## config.mk

```make
export PLATFORM = asap7
export DESIGN_NAME = result_tx_sequencer
export DESIGN_NICKNAME = d
export VERILOG_FILES = /design/src/rtl/matmul_pkg.sv /design/src/rtl/elem_byte_shifter.sv /design/src/rtl/result_tx_sequencer.sv
export SDC_FILE = /design/constraint.sdc
export NUM_CORES = 1
export LEC_CHECK = 0
export BUFFER_PORTS_ARGS = -buffer_cell BUFx4_ASAP7_75t_R
export CAP_MARGIN = 15
export CORE_MARGIN = 1
export CORE_UTILIZATION = 34
export CORNER = TC
export DETAILED_ROUTE_END_ITERATION = 10
export GPL_TIMING_DRIVEN = 0
export PLACE_DENSITY = 0.52
export SETUP_SLACK_MARGIN = 15.0
export SLEW_MARGIN = 5
export SYNTH_ARGS = -nofsm -noshare
export SYNTH_HDL_FRONTEND = slang
export SYNTH_SLANG_ARGS = --single-unit
```

## constraint.sdc

```tcl
# times in ps, capacitances in fF
create_clock -name clk -period 342 [get_ports clk]
set_clock_uncertainty 10 [all_clocks]
set_input_delay 34.2 -clock clk [delete_from_list [all_inputs] [get_ports clk]]
set_output_delay 34.2 -clock clk [all_outputs]
set_load 1 [all_outputs]
```

## src/rtl/matmul_pkg.sv

```systemverilog
// Shared matmul constants: matrix/element sizing, header format and the result
// transmit FSM state encoding.
package matmul_pkg;

  localparam int unsigned MAX_N          = 8;
  localparam int unsigned ELEM_W         = 16;
  localparam int unsigned BYTES_PER_ELEM = (ELEM_W + 7) / 8;
  localparam int unsigned ADDR_W         = $clog2(MAX_N * MAX_N);
  localparam int unsigned N_W            = 4;
  localparam int unsigned HDR_PAD_W      = 8 - N_W;

  // Header byte is {HDR_PAD, N}
  localparam logic [HDR_PAD_W-1:0] HDR_PAD = '0;

  typedef enum logic [2:0] {
    S_IDLE,
    S_HDR,
    S_RD_REQ,
    S_RD_WAIT,
    S_BYTE,
    S_ACK,
    S_DRAIN,
    S_FIN
  } tx_state_e;

endpackage

```

## src/rtl/elem_byte_shifter.sv

```systemverilog
// Holds one result element zero-extended to whole bytes and presents it MSB
// byte first; advance shifts the next byte up and last_c flags the final byte.
module elem_byte_shifter
  import matmul_pkg::*;
(
  input  logic              clk,
  input  logic              rst,
  input  logic              load,
  input  logic [ELEM_W-1:0] data,
  input  logic              advance,
  output logic [7:0]        top_byte,
  output logic              last_c
);

  localparam int unsigned SR_W   = 8 * BYTES_PER_ELEM;
  localparam int unsigned BIDX_W = (BYTES_PER_ELEM > 1) ? $clog2(BYTES_PER_ELEM) : 1;

  logic [SR_W-1:0]   sr;
  logic [BIDX_W-1:0] byte_idx;

  always_ff @(posedge clk) begin
    if (rst) begin
      sr       <= '0;
      byte_idx <= '0;
    end else if (load) begin
      sr       <= SR_W'(data);
      byte_idx <= '0;
    end else if (advance) begin
      sr       <= sr << 8;
      byte_idx <= byte_idx + BIDX_W'(1);
    end
  end

  assign top_byte = sr[SR_W-1 -: 8];
  assign last_c   = (byte_idx == BIDX_W'(BYTES_PER_ELEM - 1));

endmodule

```

## src/rtl/result_tx_sequencer.sv

```systemverilog
// Streams the product matrix to the host UART: header byte N, then N*N elements
// row-major, each MSB-first, read from the result buffer via a 1-cycle read port.
module result_tx_sequencer
  import matmul_pkg::*;
(
  input  logic              clk,
  input  logic              rst,
  input  logic              start,
  input  logic [N_W-1:0]    matrix_size,
  output logic [ADDR_W-1:0] rd_addr,
  output logic              rd_en,
  input  logic [ELEM_W-1:0] rd_data,
  output logic [7:0]        tx_data,
  output logic              tx_start,
  input  logic              tx_busy,
  output logic              busy,
  output logic              done
);

  localparam int unsigned CNT_W = ADDR_W + 1;

  tx_state_e       state;
  logic [N_W-1:0]  n_lat;
  logic [CNT_W-1:0] elem_idx;
  logic            hdr_flag;

  logic [N_W-1:0]   n_clamp_c;
  logic [CNT_W-1:0] total_c;
  logic             more_elems_c;
  logic             shift_load_c;
  logic             shift_adv_c;
  logic [7:0]       top_byte;
  logic             last_byte_c;

  assign n_clamp_c    = (matrix_size > N_W'(MAX_N)) ? N_W'(MAX_N) : matrix_size;
  // Element count is one bit wider than the address so N=MAX_N does not wrap
  assign total_c      = CNT_W'(n_lat) * CNT_W'(n_lat);
  assign more_elems_c = (elem_idx < (total_c - CNT_W'(1)));
  assign shift_load_c = (state == S_RD_WAIT);
  assign shift_adv_c  = (state == S_DRAIN) && !tx_busy && !hdr_flag && !last_byte_c;

  elem_byte_shifter u_shifter (
    .clk      (clk),
    .rst      (rst),
    .load     (shift_load_c),
    .data     (rd_data),
    .advance  (shift_adv_c),
    .top_byte (top_byte),
    .last_c   (last_byte_c)
  );

  // rd_en is raised on entry to RD_REQ so data is valid throughout RD_WAIT
  always_ff @(posedge clk) begin
    if (rst) begin
      state    <= S_IDLE;
      n_lat    <= '0;
      elem_idx <= '0;
      hdr_flag <= 1'b0;
      rd_addr  <= '0;
      rd_en    <= 1'b0;
      tx_data  <= '0;
      tx_start <= 1'b0;
      busy     <= 1'b0;
      done     <= 1'b0;
    end else begin
      tx_start <= 1'b0;
      rd_en    <= 1'b0;
      done     <= 1'b0;
      case (state)
        S_IDLE: begin
          if (start) begin
            n_lat    <= n_clamp_c;
            busy     <= 1'b1;
            elem_idx <= '0;
            hdr_flag <= 1'b0;
            state    <= S_HDR;
          end
        end
        S_HDR: begin
          tx_data <= {HDR_PAD, n_lat};
          if (!tx_busy) begin
            tx_start <= 1'b1;
            hdr_flag <= 1'b1;
            state    <= S_ACK;
          end
        end
        S_RD_REQ:  state <= S_RD_WAIT;
        S_RD_WAIT: state <= S_BYTE;
        S_BYTE: begin
          tx_data <= top_byte;
          if (!tx_busy) begin
            tx_start <= 1'b1;
            state    <= S_ACK;
          end
        end
        S_ACK: begin
          if (tx_busy) state <= S_DRAIN;
        end
        S_DRAIN: begin
          if (!tx_busy) begin
            if (hdr_flag) begin
              hdr_flag <= 1'b0;
              if (n_lat == '0) begin
                state <= S_FIN;
              end else begin
                rd_en   <= 1'b1;
                rd_addr <= '0;
                state   <= S_RD_REQ;
              end
            end else if (!last_byte_c) begin
              state <= S_BYTE;
            end else if (more_elems_c) begin
              elem_idx <= elem_idx + CNT_W'(1);
              rd_en    <= 1'b1;
              rd_addr  <= ADDR_W'(elem_idx + CNT_W'(1));
              state    <= S_RD_REQ;
            end else begin
              state <= S_FIN;
            end
          end
        end
        S_FIN: begin
          done  <= 1'b1;
          busy  <= 1'b0;
          state <= S_IDLE;
        end
        default: state <= S_IDLE;
      endcase
    end
  end

endmodule

```

## asap7_excerpts/config.mk

```make
# Excerpt of asap7/config.mk
# The design's config.mk overrides what is set with ?=.
export DONT_USE_CELLS          = *x1p*_ASAP7* *xp*_ASAP7*
export DONT_USE_CELLS          += SDF* ICG*
export PLACE_DENSITY ?= 0.60
export MIN_ROUTING_LAYER       ?= M2
export MIN_CLK_ROUTING_LAYER   ?= M4
export MAX_ROUTING_LAYER       ?= M7
```

## asap7_excerpts/tech.lef

```lef
# Excerpt of asap7/lef/asap7_tech_1x_201209.lef
LAYER M2
  TYPE ROUTING ;
  DIRECTION HORIZONTAL ;
  WIDTH 0.018 ;
  PITCH 0.045 0.036 ;
END M2
LAYER M3
  TYPE ROUTING ;
  DIRECTION VERTICAL ;
  PITCH 0.036 ;
  WIDTH 0.018 ;
END M3
LAYER M4
  TYPE ROUTING ;
  DIRECTION HORIZONTAL ;
  PITCH 0.048 ;
  WIDTH 0.024 ;
END M4
LAYER M5
  TYPE ROUTING ;
  DIRECTION VERTICAL ;
  PITCH 0.048 ;
  WIDTH 0.024 ;
END M5
LAYER M6
  TYPE ROUTING ;
  DIRECTION HORIZONTAL ;
  PITCH 0.064 ;
  WIDTH 0.032 ;
END M6
LAYER M7
  TYPE ROUTING ;
  DIRECTION VERTICAL ;
  PITCH 0.064 ;
  WIDTH 0.032 ;
  TYPE ROUTING ;
  DIRECTION VERTICAL ;
END M7
# Excerpt of asap7/lef/asap7sc7p5t_28_R_1x_220121a.lef
SITE asap7sc7p5t
  CLASS CORE ;
  SIZE 0.054 BY 0.270 ;
END asap7sc7p5t
```

## asap7_excerpts/setRC.tcl

```tcl
# Excerpt of asap7/setRC.tcl
# kohm/um and fF/um, for estimates until the routed wires are extracted.
set_layer_rc -layer M2 -resistance 4.62311E-02 -capacitance 1.84542E-01
set_layer_rc -layer M3 -resistance 3.63251E-02 -capacitance 1.53955E-01
set_layer_rc -layer M4 -resistance 2.03083E-02 -capacitance 1.89434E-01
set_layer_rc -layer M5 -resistance 1.93005E-02 -capacitance 1.71593E-01
set_layer_rc -layer M6 -resistance 1.18619E-02 -capacitance 1.76146E-01
set_layer_rc -layer M7 -resistance 1.25311E-02 -capacitance 1.47030E-01
set_wire_rc -signal -resistance 3.23151E-02 -capacitance 1.73323E-01
set_wire_rc -clock -resistance 5.13971E-02 -capacitance 1.44549E-01
```

## asap7_excerpts/cells.lib

```liberty
/* An excerpt, not the whole library; the values are those that the flow read. It holds, for a
   selection of cell families, the type with the most instances after synthesis. Some cells of the
   worst setup path after layout are included. Delay tables are given for some arcs of that path,
   cut to the rows and columns near its slews and loads. Where several tables fit an arc's edges,
   the slowest sets its delay; tables that set no delay on this path are left out. All files have
   the units and conditions of the first. Other cells, attributes and tables are omitted. */
/* asap7/lib/NLDM/asap7sc7p5t_AO_RVT_TT_nldm_211120.lib.gz */
library (asap7sc7p5t_AO_RVT_TT_nldm_211120) {
  delay_model : table_lookup;
  capacitive_load_unit (1,ff);
  leakage_power_unit : "1pW";
  time_unit : "1ps";
  voltage_unit : "1V";
  nom_temperature : 25;
  nom_voltage : 0.7;
  operating_conditions (PVT_0P7V_25C) {
    process : 1;
    temperature : 25;
    voltage : 0.7;
  }
  lu_table_template (delay_template_7x7_x1) {
    variable_1 : input_net_transition;
    variable_2 : total_output_net_capacitance;
  }
  cell (AO21x1_ASAP7_75t_R) {
    area : 0.08748;
    leakage_power () {
      value : 121.333;
    }
    pin (Y) {
      direction : output;
      function : "(A1 * A2) + (B)";
    }
    pin (A1) {
      direction : input;
      capacitance : 0.556025;
    }
    pin (A2) {
      direction : input;
      capacitance : 0.57002;
    }
    pin (B) {
      direction : input;
      capacitance : 0.570737;
    }
  }
  cell (AOI221x1_ASAP7_75t_R) {
    area : 0.20412;
    pin (Y) {
      direction : output;
      function : "(!A1 * !B1 * !C) + (!A1 * !B2 * !C) + (!A2 * !B1 * !C) + (!A2 * !B2 * !C)";
      timing () {
        related_pin : "A1";
        timing_sense : negative_unate;
        timing_type : combinational;
        when : "(A2 * !B1 * !B2 * !C)";
        cell_fall (delay_template_7x7_x1) {
          index_1 ("5, 10, 20");
          index_2 ("1.44, 2.88");
          values ( \
            "20.0516, 28.5053", \
            "21.5044, 30.0227", \
            "24.7628, 33.1673" \
          );
        }
      }
    }
    pin (A1) {
      direction : input;
      capacitance : 0.882277;
    }
    pin (A2) {
      direction : input;
      capacitance : 0.835462;
    }
    pin (B1) {
      direction : input;
      capacitance : 0.88196;
    }
    pin (B2) {
      direction : input;
      capacitance : 0.841105;
    }
    pin (C) {
      direction : input;
      capacitance : 0.869254;
    }
  }
}
/* asap7/lib/NLDM/asap7sc7p5t_INVBUF_RVT_TT_nldm_220122.lib.gz */
library (asap7sc7p5t_INVBUF_RVT_TT_nldm_211120) {
  lu_table_template (delay_template_7x7_x1) {
    variable_1 : input_net_transition;
    variable_2 : total_output_net_capacitance;
  }
  cell (BUFx6f_ASAP7_75t_R) {
    area : 0.1458;
    pin (Y) {
      direction : output;
      function : "A";
      timing () {
        related_pin : "A";
        timing_sense : positive_unate;
        timing_type : combinational;
        cell_fall (delay_template_7x7_x1) {
          index_1 ("10, 20, 40");
          index_2 ("5.76, 11.52");
          values ( \
            "19.9362, 23.7036", \
            "23.4789, 27.2467", \
            "29.6023, 33.501" \
          );
        }
      }
    }
    pin (A) {
      direction : input;
      capacitance : 1.20287;
    }
  }
  cell (INVx1_ASAP7_75t_R) {
    area : 0.04374;
    leakage_power () {
      value : 51.1588;
    }
    pin (Y) {
      direction : output;
      function : "!A";
    }
    pin (A) {
      direction : input;
      capacitance : 0.619928;
    }
  }
}
/* asap7/lib/NLDM/asap7sc7p5t_OA_RVT_TT_nldm_211120.lib.gz */
library (asap7sc7p5t_OA_RVT_TT_nldm_211120) {
  lu_table_template (delay_template_7x7_x1) {
    variable_1 : input_net_transition;
    variable_2 : total_output_net_capacitance;
  }
  cell (OAI21x1_ASAP7_75t_R) {
    area : 0.11664;
    pin (Y) {
      direction : output;
      function : "(!A1 * !A2) + (!B)";
      timing () {
        related_pin : "A1";
        timing_sense : negative_unate;
        timing_type : combinational;
        cell_rise (delay_template_7x7_x1) {
          index_1 ("10, 20");
          index_2 ("0.72, 1.44");
          values ( \
            "11.8486, 14.727", \
            "14.9952, 18.023" \
          );
        }
      }
    }
    pin (A1) {
      direction : input;
      capacitance : 1.1124;
    }
    pin (A2) {
      direction : input;
      capacitance : 0.952497;
    }
    pin (B) {
      direction : input;
      capacitance : 1.25069;
    }
  }
}
/* asap7/lib/NLDM/asap7sc7p5t_SEQ_RVT_TT_nldm_220123.lib */
library (asap7sc7p5t_SEQ_RVT_TT_nldm_220123) {
  lu_table_template (delay_template_7x7) {
    variable_1 : input_net_transition;
    variable_2 : total_output_net_capacitance;
  }
  cell (DFFHQNx1_ASAP7_75t_R) {
    area : 0.2916;
    leakage_power () {
      value : 229.737;
    }
    pin (QN) {
      direction : output;
      function : "IQN";
      timing () {
        related_pin : "CLK";
        timing_sense : non_unate;
        timing_type : rising_edge;
        cell_fall (delay_template_7x7) {
          index_1 ("10, 20, 40, 80");
          index_2 ("2.88, 5.76");
          values ( \
            "60.6831, 73.1098", \
            "63.9543, 76.3841", \
            "69.5821, 82.014", \
            "77.3232, 89.7627" \
          );
        }
      }
    }
    pin (CLK) {
      direction : input;
      capacitance : 0.474736;
    }
    pin (D) {
      direction : input;
      capacitance : 0.558822;
    }
    ff (IQN,IQNN) {
      clocked_on : "CLK";
      next_state : "!D";
    }
  }
}
/* asap7/lib/NLDM/asap7sc7p5t_SIMPLE_RVT_TT_nldm_211120.lib.gz */
library (asap7sc7p5t_SIMPLE_RVT_TT_nldm_211120) {
  lu_table_template (delay_template_7x7_x1) {
    variable_1 : input_net_transition;
    variable_2 : total_output_net_capacitance;
  }
  cell (AND3x1_ASAP7_75t_R) {
    area : 0.08748;
    pin (Y) {
      direction : output;
      function : "(A * B * C)";
      timing () {
        related_pin : "C";
        timing_sense : positive_unate;
        timing_type : combinational;
        cell_fall (delay_template_7x7_x1) {
          index_1 ("40, 80");
          index_2 ("0.72, 1.44, 2.88");
          values ( \
            "25.9776, 28.7748, 33.8401", \
            "33.5416, 36.483, 41.5734" \
          );
        }
      }
    }
    pin (A) {
      direction : input;
      capacitance : 0.589755;
    }
    pin (B) {
      direction : input;
      capacitance : 0.553015;
    }
    pin (C) {
      direction : input;
      capacitance : 0.55229;
    }
  }
  cell (NAND2x1_ASAP7_75t_R) {
    area : 0.08748;
    leakage_power () {
      value : 91.2355;
    }
    pin (Y) {
      direction : output;
      function : "(!A) + (!B)";
    }
    pin (A) {
      direction : input;
      capacitance : 0.990183;
    }
    pin (B) {
      direction : input;
      capacitance : 0.990331;
    }
  }
  cell (OR3x1_ASAP7_75t_R) {
    area : 0.08748;
    pin (Y) {
      direction : output;
      function : "(A) + (B) + (C)";
      timing () {
        related_pin : "A";
        timing_sense : positive_unate;
        timing_type : combinational;
        cell_fall (delay_template_7x7_x1) {
          index_1 ("10, 20");
          index_2 ("0.72, 1.44");
          values ( \
            "26.7856, 30.3813", \
            "29.6559, 33.2429" \
          );
        }
      }
    }
    pin (A) {
      direction : input;
      capacitance : 0.591509;
    }
    pin (B) {
      direction : input;
      capacitance : 0.553062;
    }
    pin (C) {
      direction : input;
      capacitance : 0.553348;
    }
  }
}
```

* Yosys cells after proc, flatten, opt, wreduce, memory -nomap -nowiden
Index checks and enable logic that the tools add are counted.
Word-level totals: input port bits 24, register bits 50, output and inout bits 18
Operators by class: add/sub/neg operators 3, magnitude comparators 2, equality and inequality tests 16, reductions and logical operators 25, muxes and demuxes 35, bitwise operators 3, multipliers 1
Operators with widths (count):
- 2-to-1 mux 7 bit | 5
- 2-to-1 mux 16 bit | 2
- 2-to-1 mux 3 bit | 8
- 2-to-1 mux 6 bit | 4
- case mux 3 bit (7 select lines) | 1
- inequality test 2 bit (second input constant) | 8
- case mux 8 bit (2 select lines) | 1
- case mux 7 bit (2 select lines) | 1
- == test 3 bit (second input constant) | 4
- nonzero test 2 bit | 6
- 2-to-1 mux 1 bit | 10
- AND reduction 4 bit | 2
- adder 7 x 1 -> 7 bit (second input constant) | 1
- less-than comparator 7 bit | 1
- multiplier 4 x 4 -> 7 bit | 1
- subtractor 7 x 1 -> 7 bit (second input constant) | 1
- == test 3 x 2 -> 1 bit (second input constant) | 2
- AND reduction 6 bit | 1
- OR reduction 2 bit | 3
- AND reduction 5 bit | 1
- greater-than comparator 4 bit (second input constant) | 1
- logical NOT 4 bit | 1
- 2-to-1 mux 4 bit | 1
- AND reduction 2 bit | 2
- other kinds (11) | 17

* Depth between registers and ports, before layout
depth after elaboration 8, gate-level depth with buffers 9

* Cells and area by module
A second synthesis with hierarchy kept.
Second synthesis, totals: cell total of the unflattened synthesis 347, area, all modules 42.034 µm²
Modules (own cells, without submodules):
- result_tx_sequencer | seq. area each 9.623 µm², cells each 249, area an instance 29.612 µm², times used 1
- elem_byte_shifter | seq. area each 4.957 µm², cells each 98, area an instance 12.422 µm², times used 1

* Worst setup path after synthesis
No wires, ideal clock.
path type register -> register, from register n_lat[1], to register rd_addr[0], library setup time 6.8 ps, arrival time 301.0 ps, path buffers 1, required time 325.2 ps, path slack 24.2 ps, stages on the path, launching flop included 9, cells stage by stage DFFHQNx1 INVx1 AO221x2 XNOR2x1 AOI221x1 AND3x1 BUFx6f OR3x1 AO33x2
On the way: word-level cells in the longest chain between the ends 5
Ends and longest elaborated chain:
- from (decl) | RTL line result_tx_sequencer.sv:23 | logic [N_W-1:0] n_lat;
- from (signal assigned) | RTL line result_tx_sequencer.sv:72 | n_lat <= n_clamp_c;
- multiplier 4 x 4 -> 7 bit | RTL line result_tx_sequencer.sv:37 | assign total_c = CNT_W'(n_lat) * CNT_W'(n_lat);
- subtractor 7 x 1 -> 7 bit | RTL line result_tx_sequencer.sv:38 | assign more_elems_c = (elem_idx < (total_c - CNT_W'(1)));
- less-than comparator 7 bit | RTL line result_tx_sequencer.sv:38
- nonzero test 2 bit (no source line)
- AND reduction 5 bit (no source line) (*)
- to (signal assigned) | RTL line result_tx_sequencer.sv:115 | rd_addr <= ADDR_W'(elem_idx + CNT_W'(1));
- to (decl) | RTL line result_tx_sequencer.sv:10 | output logic [ADDR_W-1:0] rd_addr,
Mark *: on every way between the ends. The rest lies on a longest branch, timed or not. A chain may end at the register's enable or synchronous reset.

* Final worst setup path
Ends and elaborated chain as after synthesis.

* Cells and area after synthesis, for the excerpt's cell types
Instances and area:
- DFFHQNx1 | count 50, area 14.580 µm²
- INVx1 | count 47, area 2.056 µm²
- NAND2x1 | count 32, area 2.799 µm²
- AO21x1 | count 30, area 2.624 µm²
- OR3x1 | count 25, area 2.187 µm²
- AND3x1 | count 18, area 1.575 µm²
- OAI21x1 | count 6, area 0.700 µm²
- BUFx6f | count 4, area 0.583 µm²
- AOI221x1 | count 1, area 0.204 µm²
- types not in the excerpt (31) | count 152, area 17.088 µm²
- total | count 365, area 44.396 µm²

* Slew, load and delay along the final worst setup path
With extracted wires. A load is pins plus wire; the timer also models wire resistance, so a delay can differ from the table's value at that load.
Launch: path type register -> register, launch clock arrival 61.6 ps
Arc by arc:
- DFFHQNx1 | timing arc CLK->QN, edges rise->fall, input wire delay 0.0 ps, slew at the input 31.7 ps, fanout 4, load capacitance 3.46 fF, cell delay 69.7 ps
- BUFx3 | timing arc A->Y, edges fall->fall, input wire delay 0.1 ps, slew at the input 39.5 ps, fanout 10, load capacitance 7.24 fF, cell delay 35.6 ps
- OA211x2 | timing arc C->Y, edges fall->fall, input wire delay 1.1 ps, slew at the input 22.7 ps, fanout 1, load capacitance 1.18 fF, cell delay 42.4 ps
- OAI21x1 | timing arc A1->Y, edges fall->rise, input wire delay 0.1 ps, slew at the input 14.4 ps, fanout 1, load capacitance 0.93 fF, cell delay 14.1 ps
- AOI221x1 | timing arc A1->Y, edges rise->fall, input wire delay 0.1 ps, slew at the input 16.8 ps, fanout 3, load capacitance 2.84 fF, cell delay 31.8 ps
- AND3x1 | timing arc C->Y, edges fall->fall, input wire delay 0.4 ps, slew at the input 48.7 ps, fanout 1, load capacitance 1.24 fF, cell delay 29.6 ps
- BUFx6f | timing arc A->Y, edges fall->fall, input wire delay 0.1 ps, slew at the input 12.8 ps, fanout 8, load capacitance 9.38 fF, cell delay 22.6 ps
- OR3x1 | timing arc A->Y, edges fall->fall, input wire delay 1.2 ps, slew at the input 17.1 ps, fanout 1, load capacitance 0.66 fF, cell delay 28.5 ps
- AO33x2 | timing arc A1->Y, edges fall->fall, input wire delay 0.1 ps, slew at the input 11.4 ps, fanout 1, load capacitance 0.60 fF, cell delay 38.1 ps
End of the path: arrival time 377.1 ps, required time 390.3 ps, path slack 13.1 ps

==> run metrics <==
DR WL M4=63 um; most frequent cells in the layout=DFFHQNx1, INVx1, BUFx4; vias in the first global route=3,091; unrepaired setup endpoints after global routing=true; maximum fanout along the worst path=10; max_cap viols=0; global-route wire length before repair=1480 um; Starting Density=approximately a third; gr ovfl total=0; gpl congestion=between 0.5 and 0.6; routed len/inst=1.78 um; DRT iter0 DRCs=61; DRT Pass-1 Iters=3; Clock transition at path regs=between 30 and 40 ps; Critical Path Max Stage Delay=70 ps; slew margin rel.=78.8%; CP max stage cell=DFFHQNx1; commonest non-fill, non-tap cell in the layout=DFFHQNx1; Fmax=3.04 GHz; Seq/Total Area, Yosys=32.8%; synthesized netlist net count=between 300 and 400; crit path DAT=377 ps; Die ar.=180 um^2; Post-layout nets=466; Final Cycle Share=96.2%; clock latency at the later pin of the worst-skew pair=62 ps; Power, Total=366 uW; kind of critical path=flip-flop to flip-flop; vias=approximately 3,300; top cell family by delay on the critical path=compound AO/OA/AOI/OAI gates; Via density=6.31; Hold Violations, Final=0; layout cell share with drive strength beyond 1=approximately 43%; Critical Path RT=390 ps; crit path buf inv count=2; largest net degree at the start of global routing=18; depth of the CTS H-tree=2; LEAKAGE=0.0549 uW; DP Wirelength=679 um; XOR/XNOR share of the synthesized area=under 10%; CTS Buf Count=5; DRC=0; Period minus WS final=approximately 330 ps; # setup viols final=0; Synth Cell Area=44.4 um^2; Pwr per Cell Area=between 6000 and 7000 nW/um^2; worst hold margin=6.19 ps; Horiz. Die Dim=13.4 um; largest family of logic cells by synthesized area=compound AO/OA/AOI/OAI gates; CTS tree=built; Ys Warns=1; final max-slew violation count=0; CP Cell Sequence=BUFx3, OA211x2, OAI21x1, AOI221x1, AND3x1, BUFx6f, OR3x1, AO33x2; Yosys reg bits=50; Crit. End Element=flip-flop; final WL=around 940 um; post-synthesis simple-gate area fraction=27.2%; WL M2=375 um; Mapped Avg Cell Area=~0.12 um^2; Antenna diodes=0; Core ar.=between 100 and 150 um^2; Worst Max-Slew Pin Slew=about 70 ps; Min-Delay Path Class=input pin to flip-flop; die extent in y=13.4 um; area share of fa/ha/maj cells after synthesis=0%; Cells after Synth=approximately 370; # IOs=42; Setup crit start kind=flip-flop; row count=42; clk buf depth=2; port bufs=40; VDD IR-drop max=between 2 and 2.5 mV; P&R area growth vs syn=22.4%; Antenna Nets Post-Route=0; M3 routed WL=475 um; status=complete, no violations; FILL cells=668; complex-gate fraction of the synthesized area=28.1%; CTS sink count=50; Synth async-reset ratio=0%; gr usage total=6.55%; CTS root buf=BUFx4; Synth cell types=40; Post-synth top flop=DFFHQNx1
sequential cells by signal, indices dropped and copies added, names as in the netlist:
signal / cells
hdr_flag: 1
state: 3
tx_data: 8
n_lat: 4
rd_en: 1
elem_idx: 7
u_shifter.sr: 16
rd_addr: 6
done: 1
busy: 1
u_shifter.last_c: 1
tx_start: 1
power by group:
part / internal [uW] / switching, uW / leakage, uW
clock network: 32.3 / 66.0 / 0.000981
registers: 180 / 4.36 / 0.0111
logic: 42.3 / 41.1 / 0.0429
tightest hold or removal path, delay by kind of cell:
kind            cells  cell delay (ps)
buf+inv             2               39
compound gates      1               10
simple gates        1               13
cell families after synthesis:
group / count (synthesis)
AO/OA/AOI/OAI: 104
XOR/XNOR: 6
buffers and inverters: 73
flip-flops: 50
AND/OR/NAND/NOR: 132
layer usage:
| metal | GRT usage, % | share of wire, % | vias up |
|---|---|---|---|
| M1 | - | - | 1395 |
| M2 | 13.9 | 40 | 1792 |
| M3 | 13.5 | 51 | 115 |
| M4 | 2.68 | 6.7 | 24 |
| M5 | 1.62 | 2.2 | 0 |
| M6 | 0 | 0 | 0 |
| M7 | 0 | 0 | - |
cell usage after synthesis (2+ instances only):
| cell | count | area share [%] |
|---|---|---|
| OR2x2 | 7 | 1.4 |
| AO32x1 | 3 | 0.79 |
| AND3x1 | 18 | 3.5 |
| NAND2x1 | 32 | 6.3 |
| OA31x2 | 6 | 3.0 |
| OAI21x1 | 6 | 1.6 |
| OR4x1 | 3 | 0.69 |
| AND2x2 | 25 | 4.9 |
| AND4x1 | 2 | 0.46 |
| NOR2x1 | 13 | 2.6 |
| OA21x2 | 9 | 2.1 |
| XOR2x2 | 2 | 0.72 |
| BUFx3 | 3 | 0.59 |
| AOI22x1 | 2 | 0.66 |
| XNOR2x2 | 3 | 1.1 |
| DFFHQNx1 | 50 | 33 |
| AOI21x1 | 9 | 2.4 |
| AO21x1 | 30 | 5.9 |
| AOI211x1 | 5 | 2.0 |
| AO22x1 | 3 | 0.89 |
| OR3x1 | 25 | 4.9 |
| OAI22x1 | 5 | 1.6 |
| INVx1 | 47 | 4.6 |
| BUFx2 | 17 | 2.8 |
| BUFx6f | 4 | 1.3 |
| OA211x2 | 22 | 5.8 |
stage by stage:
stage | area (um^2) | std cells | setup slack (ps) | utilization [%] | setup TNS [ps]
after global placement | 50.9 | 489 | -5.25 | 39.4 | -14.6
after CTS | 53.4 | 515 | 13.0 | 41.4 | 0
final | 54.3 | 527 | 13.1 | 42.1 | 0
after global routing | 54.3 | 527 | 5.98 | 42.1 | 0
after detailed placement | 50.9 | 489 | -4.81 | 39.4 | -11.2
after floorplan | 44.4 | 365 | 24.2 | - | 0
final timing paths:
check / end / slack (ps) / cells past startpoint / start
hold reg to reg: tx_data[0] / 48 / 1 / tx_data[0]
setup / recovery: rd_addr[0] / 13 / 8 / n_lat[1]
hold / removal: u_shifter.sr[6] / 6 / 4 / rd_data[6]
setup reg to reg: rd_addr[0] / 13 / 8 / n_lat[1]
area by class of cell:
class                      count  area, um^2  share of cell area (%)
tap                           84        2.45                    4.51
clock inverter                 3       0.306                   0.563
clock buffer                   5       0.510                   0.939
timing repair buffer          70        6.42                    11.8
sequential                    50        14.6                    26.9
buffer                        25        2.26                    4.16
inverter                      48        2.14                    3.94
multi-input combinational    242        25.7                    47.2
repair_timing:
action | CTS | global route
endpoints found under the hold margin | 8 | 11
pin swaps | 3 | 6
setup buffers | 10 | 0
hold buffers | 8 | 11
setup endpoints to repair | 18 | 8
cloned | 0 | 1
gates resized for setup | 4 | 2
No activity file was read; power rests on OpenSTA's default activity.
